[config.mk]
export PLATFORM = ihp-sg13g2
export DESIGN_NAME = rh_cs2_silo
export DESIGN_NICKNAME = d
export VERILOG_FILES = /design/src/rtl/rh_cs2_silo.sv
export SDC_FILE = /design/constraint.sdc
export NUM_CORES = 1
export LEC_CHECK = 0
export BUFFER_PORTS_ARGS = -buffer_cell sg13g2_buf_2
export CAP_MARGIN = 20
export CORE_AREA = 18 18 162 165
export DETAILED_ROUTE_END_ITERATION = 10
export DIE_AREA = 0 0 180 183
export GPL_TIMING_DRIVEN = 1
export PLACE_DENSITY = 0.61
export RECOVER_POWER = 100
export SLEW_MARGIN = 20
export SYNTH_ARGS = -nofsm -noshare
export SYNTH_HDL_FRONTEND = slang
export SYNTH_SLANG_ARGS = --single-unit
[constraint.sdc]
create_clock -name clk -period 1.2 [get_ports clk]
set_input_delay 0.06 -clock clk [delete_from_list [all_inputs] [get_ports clk]]
set_output_delay 0.06 -clock clk [all_outputs]
set_load 0.02 [all_outputs]
[src/rtl/rh_cs2_silo.sv]
`default_nettype none
// ============================================================================
// Module   : rh_cs2_silo
// Purpose  : RH11-style CS2 status/control register merged with an internal
//            data-buffer silo. IR/OR/MXF/DLT are derived from real silo
//            occupancy and accept/reject outcomes.
// Ports    : clk, rst (sync, active-high)
//            dev_reset/ctl_clr/clr_tre/clr_go  - error-clear sources
//            dev_lobyte/dev_hibyte/wr_data/cs2_write - program CS2 writes
//            cmd_go/ctl_rdy/set_wce/set_ned/set_nem - status strobes
//            xfer_rd                           - transfer direction
//            db_write/db_read/db_wdata/db_rdata - program side of silo
//            drv_strobe/drv_wdata/drv_rdata    - drive side of silo
//            silo_count, unit, cs2             - status outputs
// Options  : RH_CS2_PAT_EN - when defined, PAT (bit 4) is writable and any
//            accepted drive-side transfer while PAT=1 sets DPE (bit 8).
// Revision : 1.0 - initial release
// ============================================================================
module rh_cs2_silo #(
    parameter int UNIT_WIDTH = 3,
    parameter int SILO_DEPTH = 4,
    parameter int DATA_WIDTH = 16
) (
    input  logic                            clk,
    input  logic                            rst,
    input  logic                            dev_reset,
    input  logic                            dev_lobyte,
    input  logic                            dev_hibyte,
    input  logic [15:0]                     wr_data,
    input  logic                            cs2_write,
    input  logic                            cmd_go,
    input  logic                            clr_go,
    input  logic                            clr_tre,
    input  logic                            ctl_clr,
    input  logic                            ctl_rdy,
    input  logic                            set_wce,
    input  logic                            set_ned,
    input  logic                            set_nem,
    input  logic                            xfer_rd,
    input  logic                            db_write,
    input  logic                            db_read,
    input  logic [DATA_WIDTH-1:0]           db_wdata,
    input  logic                            drv_strobe,
    input  logic [DATA_WIDTH-1:0]           drv_wdata,
    output logic [DATA_WIDTH-1:0]           db_rdata,
    output logic [DATA_WIDTH-1:0]           drv_rdata,
    output logic [$clog2(SILO_DEPTH):0]     silo_count,
    output logic [UNIT_WIDTH-1:0]           unit,
    output logic [15:0]                     cs2
);

    localparam int c_PTR_W = $clog2(SILO_DEPTH);
    localparam int c_CNT_W = c_PTR_W + 1;
    localparam logic [c_CNT_W-1:0] c_DEPTH   = c_CNT_W'(SILO_DEPTH);
    localparam logic [c_PTR_W-1:0] c_PTR_ONE = c_PTR_W'(1);

    // ------------------------------------------------------------------
    // State
    // ------------------------------------------------------------------
    logic [DATA_WIDTH-1:0] r_mem [SILO_DEPTH];
    logic [c_PTR_W-1:0]    r_wptr;
    logic [c_PTR_W-1:0]    r_rptr;
    logic [c_CNT_W-1:0]    r_count;
    logic                  r_dlt, r_wce, r_upe, r_ned, r_nem, r_pge, r_mxf, r_bai;
    logic [UNIT_WIDTH-1:0] r_unit;

    // ------------------------------------------------------------------
    // Decode
    // ------------------------------------------------------------------
    logic w_errclr, w_pge_clr, w_lo_wr, w_hi_wr, w_clr, w_flush;
    logic w_push_req, w_pop_req, w_push_ok, w_pop_ok, w_drv_ok;
    logic w_empty, w_full, w_prog_rej, w_drv_rej;
    logic [DATA_WIDTH-1:0] w_push_data;
    logic w_pat, w_dpe;
    logic [2:0] w_unit3;
    logic w_unused;

    assign w_errclr  = rst | dev_reset | ctl_clr | clr_tre | clr_go;
    // A GO-clear must not hide a programming error, so PGE ignores clr_go.
    assign w_pge_clr = rst | dev_reset | ctl_clr | clr_tre;
    assign w_lo_wr   = cs2_write & dev_lobyte;
    assign w_hi_wr   = cs2_write & dev_hibyte;
    assign w_clr     = w_lo_wr & wr_data[5];
    assign w_flush   = w_errclr | w_clr;

    assign w_push_req  = xfer_rd ? drv_strobe : db_write;
    assign w_pop_req   = xfer_rd ? db_read    : drv_strobe;
    assign w_push_data = xfer_rd ? drv_wdata  : db_wdata;

    assign w_empty  = (r_count == '0);
    assign w_full   = (r_count == c_DEPTH);
    // Pop never bypasses a same-cycle push; a push into a full silo is
    // allowed only because the accepted pop frees a slot.
    assign w_pop_ok  = w_pop_req & ~w_empty;
    assign w_push_ok = w_push_req & (~w_full | w_pop_ok);
    assign w_drv_ok  = xfer_rd ? w_push_ok : w_pop_ok;

    // A flushing cycle discards the operations, so nothing is rejected.
    assign w_prog_rej = ~w_flush & (xfer_rd ? (db_read & ~w_pop_ok)
                                            : (db_write & ~w_push_ok));
    assign w_drv_rej  = ~w_flush & drv_strobe & ~w_drv_ok;

    // ------------------------------------------------------------------
    // Silo storage and pointers
    // ------------------------------------------------------------------
    always_ff @(posedge clk) begin
        if (rst) begin
            for (int i = 0; i < SILO_DEPTH; i++) begin
                r_mem[i] <= '0;
            end
        end else if (!w_flush && w_push_ok) begin
            r_mem[r_wptr] <= w_push_data;
        end
    end

    always_ff @(posedge clk) begin
        if (w_flush) begin
            r_wptr  <= '0;
            r_rptr  <= '0;
            r_count <= '0;
        end else begin
            if (w_push_ok) begin
                r_wptr <= r_wptr + c_PTR_ONE;
            end
            if (w_pop_ok) begin
                r_rptr <= r_rptr + c_PTR_ONE;
            end
            r_count <= r_count + c_CNT_W'(w_push_ok) - c_CNT_W'(w_pop_ok);
        end
    end

    // ------------------------------------------------------------------
    // Error / status bits
    // ------------------------------------------------------------------
    always_ff @(posedge clk) begin
        if (w_errclr) begin
            r_dlt <= 1'b0;
            r_wce <= 1'b0;
            r_upe <= 1'b0;
            r_ned <= 1'b0;
            r_nem <= 1'b0;
            r_mxf <= 1'b0;
        end else begin
            if (w_drv_rej) r_dlt <= 1'b1;
            if (set_wce)   r_wce <= 1'b1;
            if (set_ned)   r_ned <= 1'b1;
            if (set_nem)   r_nem <= 1'b1;
            if (w_hi_wr)   r_upe <= wr_data[13];
            // Hardware detection of a missed transfer outranks software.
            if (w_prog_rej)   r_mxf <= 1'b1;
            else if (w_hi_wr) r_mxf <= wr_data[9];
        end
    end

    always_ff @(posedge clk) begin
        if (w_pge_clr) begin
            r_pge <= 1'b0;
        end else if (cmd_go && !ctl_rdy) begin
            r_pge <= 1'b1;
        end
    end

    always_ff @(posedge clk) begin
        if (rst || w_clr) begin
            r_bai  <= 1'b0;
            r_unit <= '0;
        end else if (w_lo_wr) begin
            r_unit <= wr_data[UNIT_WIDTH-1:0];
            if (ctl_rdy) begin
                r_bai <= wr_data[3];
            end
        end
    end

`ifdef RH_CS2_PAT_EN
    logic r_pat, r_dpe;

    always_ff @(posedge clk) begin
        if (rst || w_clr) begin
            r_pat <= 1'b0;
        end else if (w_lo_wr) begin
            r_pat <= wr_data[4];
        end
    end

    always_ff @(posedge clk) begin
        if (w_errclr) begin
            r_dpe <= 1'b0;
        end else if (r_pat && w_drv_ok && !w_flush) begin
            r_dpe <= 1'b1;
        end
    end

    assign w_pat = r_pat;
    assign w_dpe = r_dpe;
`else
    assign w_pat = 1'b0;
    assign w_dpe = 1'b0;
`endif

    // ------------------------------------------------------------------
    // Outputs
    // ------------------------------------------------------------------
    generate
        if (UNIT_WIDTH >= 3) begin : g_unit_full
            assign w_unit3 = r_unit[2:0];
        end else begin : g_unit_pad
            assign w_unit3 = {{(3 - UNIT_WIDTH){1'b0}}, r_unit};
        end
    endgenerate

    assign db_rdata   = r_mem[r_rptr];
    assign drv_rdata  = r_mem[r_rptr];
    assign silo_count = r_count;
    assign unit       = r_unit;

    assign cs2 = {r_dlt, r_wce, r_upe, r_ned, r_nem, r_pge, r_mxf, w_dpe,
                  xfer_rd & ~w_empty,      // OR
                  ~xfer_rd & ~w_full,      // IR
                  w_clr, w_pat, r_bai, w_unit3};

    // Most CS2 write-data bits have no storage behind them.
    assign w_unused = ^wr_data;

endmodule
`default_nettype wire

Yosys cells after proc, flatten, opt, wreduce, memory -nomap -nowiden
Memories as Yosys holds them, arrays and structs flattened. A register that Yosys moved wholly into a read port is not among the register bits.
Cells that the tools add are included.
Word-level totals
  memories: 1
  flip-flop bits (word level): 18
  RAM bits: 64
  bits of input ports: 66
  output and inout bits: 54
  logic and storage cells: 69
Operators by class
  eq/ne operators: 1
  add/sub/neg operators: 4
  bitwise operators: 25
  reduce and logical (&&, ||, !) cells: 9
  multiplexer cells: 17
Memory list
  r_mem: depth 4, width 16, read ports 1, clocked after memory_dff 1, wr ports 4, line 60  | logic [DATA_WIDTH-1:0] r_mem [SILO_DEPTH];
Operators by type and width (number)
  2-to-1 mux 16 bit: 2
  OR reduction 16 bit: 1
  bitwise AND 1 bit: 12
  2-to-1 mux 1 bit: 12
  NOT 1 bit: 7
  2-to-1 mux 2 bit: 3
  OR 1 bit: 6
  adder 2 x 1 -> 2 bit, second input constant: 2
  adder 3 x 1 -> 3 bit: 1
  == test 3 bit, second input constant: 1
  logical NOT 3 bit: 1
  subtractor 3 x 1 -> 3 bit: 1
  logical AND 1 bit: 2
  logical NOT 1 bit: 2
  AND reduction 2 bit: 1
  nonzero test 2 bit: 1
  logical OR 1 bit: 1

Logic depth before layout (Yosys ltp)
Gate-level depths: netlist of run 1.
  word-level depth: 12
  depth in mapped cells: 9
  gate-level depth less buffers: 5

Worst setup path after synthesis of run 1
No wires, ideal clock.
  path kind: flip-flop to flip-flop
  start point: register r_count[0] (netlist: silo_count[0])
  end point: memory r_mem[0][10]
  slack: -0.001 ns
  clock period less this slack: 1.201 ns
  cell stages (with the launch flop): 8
  buffers on the path: 3
  arrival time: 1.079 ns
  setup time: 0.122 ns
  required time: 1.078 ns
  path through: dfrbpq_1 or4_1 buf_2 nand2b_2 nor4_2 buf_4 buf_8 mux2_1
RTL lines
  start: declaration: line 63  | logic [c_CNT_W-1:0] r_count;
  start signal: assignment: line 128  | r_count <= r_count + c_CNT_W'(w_push_ok) - c_CNT_W'(w_pop_ok);
  end: declaration: line 60

==> results of run 1 <==
## cells by family after synthesis
group / count (synthesis) / share of synthesized area
multiplexers: 101 / 0.260
flip-flops: 84 / 0.498
other: 2 / 0.00176
AO/OA/AOI/OAI: 13 / 0.0149
AND/OR/NAND/NOR: 122 / 0.139
XOR/XNOR: 6 / 0.0105
buffers and inverters: 65 / 0.0759
## flip-flops by register name, indices dropped and copies added (netlist names), 2 cells and up, named ones only
name and count:
unit 3, r_mem 64, r_wptr 2, r_rptr 2
silo_count 3
## power breakdown
part / internal (mW) / switching, mW
clock: 2.02 / 0.933
sequential: 3.81 / 0.00432
combinational: 0.142 / 0.165
total: 5.97 / 1.10
## final cells by class
type / count / area (µm²) / area share
clock inverter: 12 / 65.3 / 0.00614
timing repair buffer: 163 / 1530 / 0.144
inverter: 7 / 43.5 / 0.00410
tie: 86 / 624 / 0.0587
multi-input combinational: 242 / 3500 / 0.329
clock buffer: 17 / 749 / 0.0705
sequential: 84 / 4120 / 0.388
## placed cells by master, fill, tap and decap left out, drive strengths merged
master	count
nor4	4
nor2b	68
or4	2
nand3	4
mux4	16
nand2b	4
nand2	13
xnor2	5
o21ai	3
tiehi	84
xor2	1
a22oi	3
dlygate4sd3	11
and4	1
nand3b	3
buf	169
nor2	17
a21oi	7
mux2	85
nand4	1
dfrbpq	84
and2	3
nor3	1
inv	19
or3	1
tielo	2
## worst max path at each step
stage | from | end | slack (ns) | cells past startpoint
finish | flip-flop | drv_rdata[15] | 0.08 | 3
global route | silo_count[2] | r_mem[1][6] | -0.01 | 7
CTS | silo_count[2] | r_mem[1][6] | 0.001 | 6
detailed placement | rst | r_mem[1][13] | -0.04 | 7
global placement | rst | r_mem[1][8] | -0.03 | 7
floorplan | flip-flop | drv_rdata[10] | 0.003 | 4
## cells in the mapped netlist (3+ instances only)
cell type,count,area [µm²]
nor2_1,17,123
xnor2_1,5,72.6
and2_1,3,27.2
a21oi_1,7,63.5
nor4_2,4,87.1
nor2b_1,68,617
buf_1,45,327
nand3b_1,3,38.1
buf_8,6,142
o21ai_1,3,27.2
buf_4,4,58.1
nand2_1,13,94.3
dfrbpq_1,84,4120
nand3_1,4,36.3
a22oi_1,3,32.5
mux4_1,16,610
mux2_1,84,1520
inv_1,7,38.1
## what timing repair did
item / CTS / global route
pin swaps: 0 / 2
hold endpoints to repair: 9 / 0
setup buffers: 0 / 3
gates resized for setup: 4 / 6
hold buffers: 11 / 0
endpoints found under the setup margin: 12 / 85
## worst min-delay path: stages
cell,delay [ns]
buf_2,0.07
nand2_1,0.04
o21ai_1,0.05
nor2b_1,0.07
## layer usage
layer   GRT usage  vias up
Metal2      0.169     1395
Metal3      0.101       25
Metal5          0        -
Metal4    0.00165        0
Metal1          -     1739
==> impl_metrics.env, run 1 <==
export IMPL_ir_drop_mv=32.0
export IMPL_dr_pass1_iters=4
export IMPL_drv_fanout=1
export IMPL_path_buf_inv=2
export IMPL_utilization=0.516
export IMPL_clock_sinks=84
export IMPL_violations="fanout limit"
export IMPL_final_area_um2=10600
export IMPL_placementRows=38
export IMPL_final_cells=611
export IMPL_start_util=0.401
export IMPL_worst_setup_path_end_kind="primary output"
export IMPL_dp_hpwl_mm=12.2
export IMPL_first_global_vias=3419
export IMPL_place_gp_congestion=0.548
export IMPL_hold_class="in2reg"
export IMPL_min_from="drv_strobe"
export IMPL_syn_inst=393
export IMPL_syn_area_um2=8270
export IMPL_ys_seq_elements=84
export IMPL_coreArea_um2=20600
export IMPL_power_per_cell_area_nw_per_um2=666
export IMPL_cp_start_kind="flip-flop"
export IMPL_maxSlewViolCount=0
export IMPL_max_slew_margin=0.883
export IMPL_die_h_um=183
export IMPL_hold_depth=4
export IMPL_finalSetupTns_ns=0
export IMPL_drt_iter0_drc=74
export IMPL_tapCellCount=0
export IMPL_total_power_mw=7.07
export IMPL_fin_crit_sh=0.934
export IMPL_reg2reg_to="r_mem[1][0]"
export IMPL_highest_layer="Metal4"
export IMPL_cp_data_arrival_time_ns=1.06
export IMPL_ff2ff_path_depth=7
export IMPL_fin_crit_ns=1.12
export IMPL_yosys_most_used_dff="dfrbpq_1"
export IMPL_drt_metal2_wl_mm=8.82
export IMPL_fill_cells=1167
export IMPL_route_metal3_wl_mm=6.89
export IMPL_num_antenna_cells=0
export IMPL_fmax_mhz=892
export IMPL_clk_pin_slew_worst_paths_ns=0.03
export IMPL_p_leak_nw=689
export IMPL_rrSetupSlack_ns=0.09
export IMPL_required_ns=1.14
export IMPL_slowest_stage="mux4_1"
export IMPL_path_delay_family="buffers and inverters"
export IMPL_skew_ns=0.00532
export IMPL_synth_avg_cell_area_um2=21.0
export IMPL_fp_dieW_um=180
export IMPL_synth_cell_types=31
export IMPL_insertion_delay_ns=0.29
export IMPL_cts_tree="built"
export IMPL_area_growth_pct=28.6
export IMPL_fin_nets=667
export IMPL_wire_per_inst_um=25.9
export IMPL_path_max_fanout=7
export IMPL_h_tree_depth=4
export IMPL_grt_remaining_overflow=0
export IMPL_antenna_left=0
export IMPL_setup_ws_ns=0.0787
export IMPL_track_usage=0.0656
export IMPL_grt_max_degree=17
export IMPL_crit_chain="buf_4 > mux4_1 > buf_2"
export IMPL_totalWireLength_mm=15.9
export IMPL_drt_vias_per_instance=5.17
export IMPL_grt_pass1_wl_mm=24.3
export IMPL_cts_root_buffer="buf_8"
export IMPL_die_area_um2=32900
export IMPL_antenna_found_initial=0
export IMPL_hold_violations=0
export IMPL_layout_drive_gt1_share=0.213
export IMPL_place_inst=569
export IMPL_post_place_ws_ns=-0.0448
export IMPL_whs_ns=0.0247
export IMPL_num_vias=3159
export IMPL_reg2reg_from="silo_count[2]"
export IMPL_min_to="r_dlt"
export IMPL_cap_violations=0
export IMPL_numPortBuffers=108
export IMPL_drcViolationCount=0
export IMPL_numCtsBuffers=17
export IMPL_yosysSeqAreaShare=0.498
export IMPL_cts_max_path_buffers=2
export IMPL_metal4WireLength_um=143
export IMPL_finalSetupViolCount=0
export IMPL_outcome="finished, violations left"
export IMPL_dpl_instance_area_um2=9630
export IMPL_io_pins=120
export IMPL_max_slew_worst_pin_slew_ns=0.292
export IMPL_crit_path_max_incr_delay_ns=0.28
export IMPL_ys_warn_count=1
export IMPL_path_class="reg2out"
Note: power is estimated with default switching activity, not from simulation.
==> run 2: changes to the inputs <==
- CORE_AREA: 18 18 162 165 -> 18 18 147 181
- DIE_AREA: 0 0 180 183 -> 0 0 165 199
- PLACE_DENSITY: 0.61 -> 0.62
==> impl_metrics.env, run 2 (synthesized netlist as in run 1, its figures left out) <==
export IMPL_reg2reg_from="silo_count[0]"
export IMPL_layout_common_cells="84 x mux2_1, 84 x tiehi, 83 x dfrbpq_1, 82 x buf_2, 68 x nor2b_1"
export IMPL_fmax_mhz=873
export IMPL_totalWireLength_mm=15.2
export IMPL_slowest_stage="or4_1"
export IMPL_numCtsBuffers=17
export IMPL_fin_crit_ns=1.15
export IMPL_drcViolationCount=0
export IMPL_h_tree_depth=4
export IMPL_rrSetupSlack_ns=0.05
export IMPL_tapCellCount=0
export IMPL_crit_chain="or4_1 > nand2b_2 > or4_1 > buf_2 > mux2_1"
export IMPL_top_register="r_mem"
export IMPL_grt_util_metal4=0
export IMPL_antenna_found_initial=0
export IMPL_cp_data_arrival_time_ns=1.32
export IMPL_grt_remaining_overflow=0
export IMPL_num_antenna_cells=0
export IMPL_insertion_delay_ns=0.30
export IMPL_grt_busiest_layer="Metal2"
export IMPL_fin_crit_sh=0.955
export IMPL_io_pins=120
export IMPL_p_leak_nw=675
export IMPL_cts_root_buffer="buf_8"
export IMPL_maxSlewViolCount=0
export IMPL_max_slew_worst_pin_slew_ns=0.250
export IMPL_post_place_ws_ns=-0.0497
export IMPL_hold_depth=4
export IMPL_die_h_um=199
export IMPL_start_util=0.405
export IMPL_worst_setup_path_end_kind="flip-flop"
export IMPL_setup_ws_ns=0.0544
export IMPL_reg2reg_to="r_mem[2][5]"
export IMPL_outcome="finished, violations left"
export IMPL_dp_hpwl_mm=11.7
export IMPL_fin_nets=670
export IMPL_finalSetupViolCount=0
export IMPL_clock_sinks=84
export IMPL_grt_use_metal3=0.0995
export IMPL_grt_setup_unrepaired="true"
export IMPL_largest_register_ffs=64
export IMPL_dr_pass1_iters=4
export IMPL_numPortBuffers=108
export IMPL_cts_max_path_buffers=2
export IMPL_clk_pin_slew_worst_paths_ns=0.03
export IMPL_required_ns=1.38
export IMPL_violations="fanout limit"
export IMPL_fp_dieW_um=165
export IMPL_min_from="ctl_rdy"
export IMPL_first_global_vias=3486
export IMPL_place_gp_congestion=0.547
export IMPL_grt_pass1_wl_mm=23.6
export IMPL_num_vias=3170
export IMPL_cap_violations=0
export IMPL_drv_fanout=1
export IMPL_track_usage=0.0646
export IMPL_antenna_left=0
export IMPL_skew_ns=0.00873
export IMPL_ff2ff_path_depth=5
export IMPL_area_growth_pct=29.6
export IMPL_finalSetupTns_ns=0
export IMPL_grt_max_degree=17
export IMPL_cts_tree="built"
export IMPL_layout_drive_gt1_share=0.190
export IMPL_die_area_um2=32800
export IMPL_utilization=0.525
export IMPL_crit_path_max_incr_delay_ns=0.23
export IMPL_wire_per_inst_um=24.6
export IMPL_path_max_fanout=7
export IMPL_max_slew_margin=0.900
export IMPL_drt_iter0_drc=74
export IMPL_placementRows=42
export IMPL_hold_class="in2reg"
export IMPL_hold_violations=0
export IMPL_drt_vias_per_instance=5.14
export IMPL_power_per_cell_area_nw_per_um2=662
export IMPL_path_class="reg2reg"
export IMPL_whs_ns=0.0269
export IMPL_cp_common_cell="or4_1"
export IMPL_use_metal2=0.166
export IMPL_cp_start_kind="flip-flop"
export IMPL_ir_drop_mv=8.42
export IMPL_min_to="r_bai"
export IMPL_coreArea_um2=20400
[run 2: changes by cell type in the layout (fill, tap and decap cells not counted), sizes merged]
cell         previous run  this run
buf                   169       173
dlygate4sd3            11        13
[run 2: worst max-delay path by stage]
stage | from | endpoint | slack (ns)
6_report | silo_count[0] | r_mem[2][5] | 0.05
5_1_grt | flip-flop | db_rdata[1] | -0.01
4_1_cts | silo_count[2] | r_mem[2][12] | -0.02
3_5_place_dp | rst | r_mem[2][11] | -0.05
3_3_place_gp | rst | r_mem[1][5] | -0.02
2_1_floorplan | flip-flop | drv_rdata[10] | 0.003
[run 2: layout make-up]
| class | count | area [µm²] |
|---|---|---|
| clock inverter | 12 | 65.3 |
| sequential | 84 | 4120 |
| tie | 86 | 624 |
| timing repair buffer | 166 | 1600 |
| clock buffer | 20 | 771 |
| multi-input combinational | 242 | 3500 |
| inverter | 7 | 39.9 |
| fill | 1139 | 9710 |
[run 2: power breakdown]
part	internal, mW	total, mW	switching [mW]
clock	2.05	2.98	0.925
combinational	0.144	0.308	0.164
sequential	3.81	3.81	0.00417
[run 2: metal layers]
metal,up-vias,part of all wire,wire (µm)
Metal1,1750,-,-
Metal2,1404,0.56,8450
Metal3,16,0.44,6640
Metal4,0,0.0073,111
Metal5,-,0,0
[run 2: metrics by stage]
step	std cells	total power [mW]	instance area, µm²
after floorplan	477	4.02	8880
after global placement	568	4.13	9640
after detailed placement	568	4.13	9640
after CTS	614	7.16	10700
after global routing	617	7.30	10700
final	617	7.10	10700
[run 2: repair_timing]
item / in CTS / in global routing
resized for setup: 3 / 11
hold buffers: 14 / 0
setup buffers: 0 / 4
endpoints found under the setup margin: 23 / 68
hold endpoints to repair: 9 / 0
pin swaps: 0 / 4
[run 2: worst max-delay path, delay by kind of cell, from the launching register on]
family	cells	cell delay, ns
buffers and inverters	1	0.20
AND/OR/NAND/NOR	3	0.45
multiplexers	1	0.20
flip-flops	1	0.18
==> run 3: changes to the inputs <==
- CORE_AREA: 18 18 147 181 -> 18 18 136 168
- DIE_AREA: 0 0 165 199 -> 0 0 154 186
- PLACE_DENSITY: 0.62 -> 0.72
==> impl_metrics.env, run 3 (synthesized netlist as in run 1, its figures left out) <==
export IMPL_fill_cells=907
export IMPL_swShare=0.153
export IMPL_num_vias=3113
export IMPL_antenna_left=0
export IMPL_metal4WireLength_um=38
export IMPL_reg2reg_from="silo_count[2]"
export IMPL_finalSetupViolCount=0
export IMPL_multiInputGateArea_um2=3500
export IMPL_drv_fanout=1
export IMPL_total_power_mw=7.08
export IMPL_clk_pin_slew_worst_paths_ns=0.03
export IMPL_layout_drive_gt1_share=0.170
export IMPL_dp_hpwl_mm=11.8
export IMPL_first_global_vias=3579
export IMPL_cp_data_arrival_time_ns=1.32
export IMPL_num_antenna_cells=0
export IMPL_crit_path_max_incr_delay_ns=0.19
export IMPL_ir_drop_mv=12.6
export IMPL_p_int_mw=6.00
export IMPL_drt_iter0_drc=117
export IMPL_combPwrFrac=0.044
export IMPL_min_from="wr_data[5]"
export IMPL_cts_max_path_buffers=2
export IMPL_area_growth_pct=28.6
export IMPL_grt_pass1_wl_mm=23.6
export IMPL_wire_per_inst_um=24.5
export IMPL_die_h_um=186
export IMPL_fmax_mhz=874
export IMPL_cts_tree="built"
export IMPL_coreArea_um2=17300
export IMPL_largest_register_ffs=64
export IMPL_drt_metal2_wl_mm=8.89
export IMPL_path_buf_inv=3
export IMPL_path_max_fanout=6
export IMPL_power_per_cell_area_nw_per_um2=666
export IMPL_cap_violations=0
export IMPL_track_usage=0.0746
export IMPL_power_frac_seq=0.538
export IMPL_numPortBuffers=108
export IMPL_skew_ns=0.00819
export IMPL_clkPwrFrac=0.418
export IMPL_setup_ws_ns=0.0560
export IMPL_layout_common_cells="84 x mux2_1, 84 x tiehi, 81 x dfrbpq_1, 78 x buf_1, 72 x buf_2"
export IMPL_maxSlewViolCount=0
export IMPL_grt_max_degree=17
export IMPL_route_metal3_wl_mm=6.15
export IMPL_p_switching_mw=1.08
export IMPL_final_cells=616
export IMPL_h_tree_depth=4
export IMPL_worst_setup_path_end_kind="flip-flop"
export IMPL_top_register="r_mem"
export IMPL_fp_dieW_um=154
export IMPL_crit_chain="inv_2 > or4_1 > nand2b_2 > nor4_2 > buf_2 > buf_2 > mux2_1"
export IMPL_cts_root_buffer="buf_8"
export IMPL_cp_start_kind="flip-flop"
export IMPL_place_gp_congestion=0.544
export IMPL_drcViolationCount=0
export IMPL_place_inst=570
export IMPL_violations="fanout limit"
export IMPL_dr_pass1_iters=3
export IMPL_io_pins=120
export IMPL_path_delay_family="simple AND/OR/NAND/NOR gates"
export IMPL_cp_common_cell="buf_2"
export IMPL_slowest_stage="dfrbpq_1"
export IMPL_totalWireLength_mm=15.1
export IMPL_grt_remaining_overflow=0
export IMPL_start_util=0.477
export IMPL_fin_nets=669
export IMPL_final_area_um2=10600
export IMPL_fin_crit_sh=0.953
export IMPL_max_slew_margin=0.898
export IMPL_post_place_ws_ns=-0.105
export IMPL_placementRows=39
export IMPL_dpl_instance_area_um2=9660
export IMPL_clock_sinks=84
export IMPL_die_area_um2=28600
export IMPL_numCtsBuffers=17
export IMPL_critPathLaunch="silo_count[2]"
export IMPL_hold_class="in2reg"
export IMPL_hold_violations=0
export IMPL_path_class="reg2reg"
export IMPL_drt_vias_per_instance=5.05
export IMPL_required_ns=1.38
export IMPL_antenna_found_initial=0
export IMPL_insertion_delay_ns=0.30
export IMPL_outcome="finished, violations left"
export IMPL_finalSetupTns_ns=0
export IMPL_max_slew_worst_pin_slew_ns=0.256
export IMPL_tapCellCount=0
export IMPL_p_leak_nw=484
export IMPL_ff_latch_area_um2=4120
export IMPL_fin_crit_ns=1.14
## run 3: cell count changes in the layout (fill, tap and decap cells not counted), sizes merged
cell and delta:
dlygate4sd3 -1
## run 3: what timing repair did
action                                  4_1_cts  5_1_grt
gates resized for setup                       2        4
pin swaps                                     0        3
setup buffers                                 0        2
hold buffers                                 12        1
endpoints found under the setup margin       18       65
hold endpoints to repair                      9        1
## run 3: area by class of cell
cell class                      instances  share of cell area
Clock buffer                           20              0.0726
Clock inverter                         12             0.00615
Inverter                                7             0.00376
Multi-Input combinational cell        242               0.329
Sequential cell                        84               0.388
Tie cell                               86              0.0587
Timing Repair Buffer                  165               0.142
## run 3: final timing paths
path                                     to  slack, ns  cells past startpoint
worst max-delay path            r_mem[1][9]       0.06                      7
worst min-delay path                unit[1]       0.02                      3
worst max register to register  r_mem[1][9]       0.06                      7
worst min register to register        r_ned       0.31                      2
## run 3: metrics by stage
stage	utilization	hold slack (ns)
finish	0.613	0.0229
global route	0.613	0.0293
CTS	0.617	0.0108
detailed placement	0.557	0.237
global placement	0.557	0.233
floorplan	-	0.165
## run 3: worst register-to-register path, delay by kind of cell, from the launching register on
family,cells,stage delay [ns]
multiplexers,1,0.18
flip-flops,1,0.19
AND/OR/NAND/NOR,3,0.35
buffers and inverters,3,0.31
## run 3: power groups by stage
stage | combinational (mW) | clock [mW] | sequential [mW]
2_1_floorplan | 0.176 | 0 | 3.85
3_3_place_gp | 0.284 | 0 | 3.84
3_5_place_dp | 0.288 | 0 | 3.84
4_1_cts | 0.311 | 3.01 | 3.81
5_1_grt | 0.343 | 3.14 | 3.81
6_report | 0.309 | 2.96 | 3.81
## run 3: per-layer routing
| layer | GRT usage | part of all wire | vias to the layer above |
|---|---|---|---|
| Metal3 | 0.110 | 0.41 | 10 |
| Metal5 | 0 | 0 | - |
| Metal4 | 0 | 0.0025 | 0 |
| Metal2 | 0.200 | 0.59 | 1356 |
| Metal1 | - | - | 1747 |
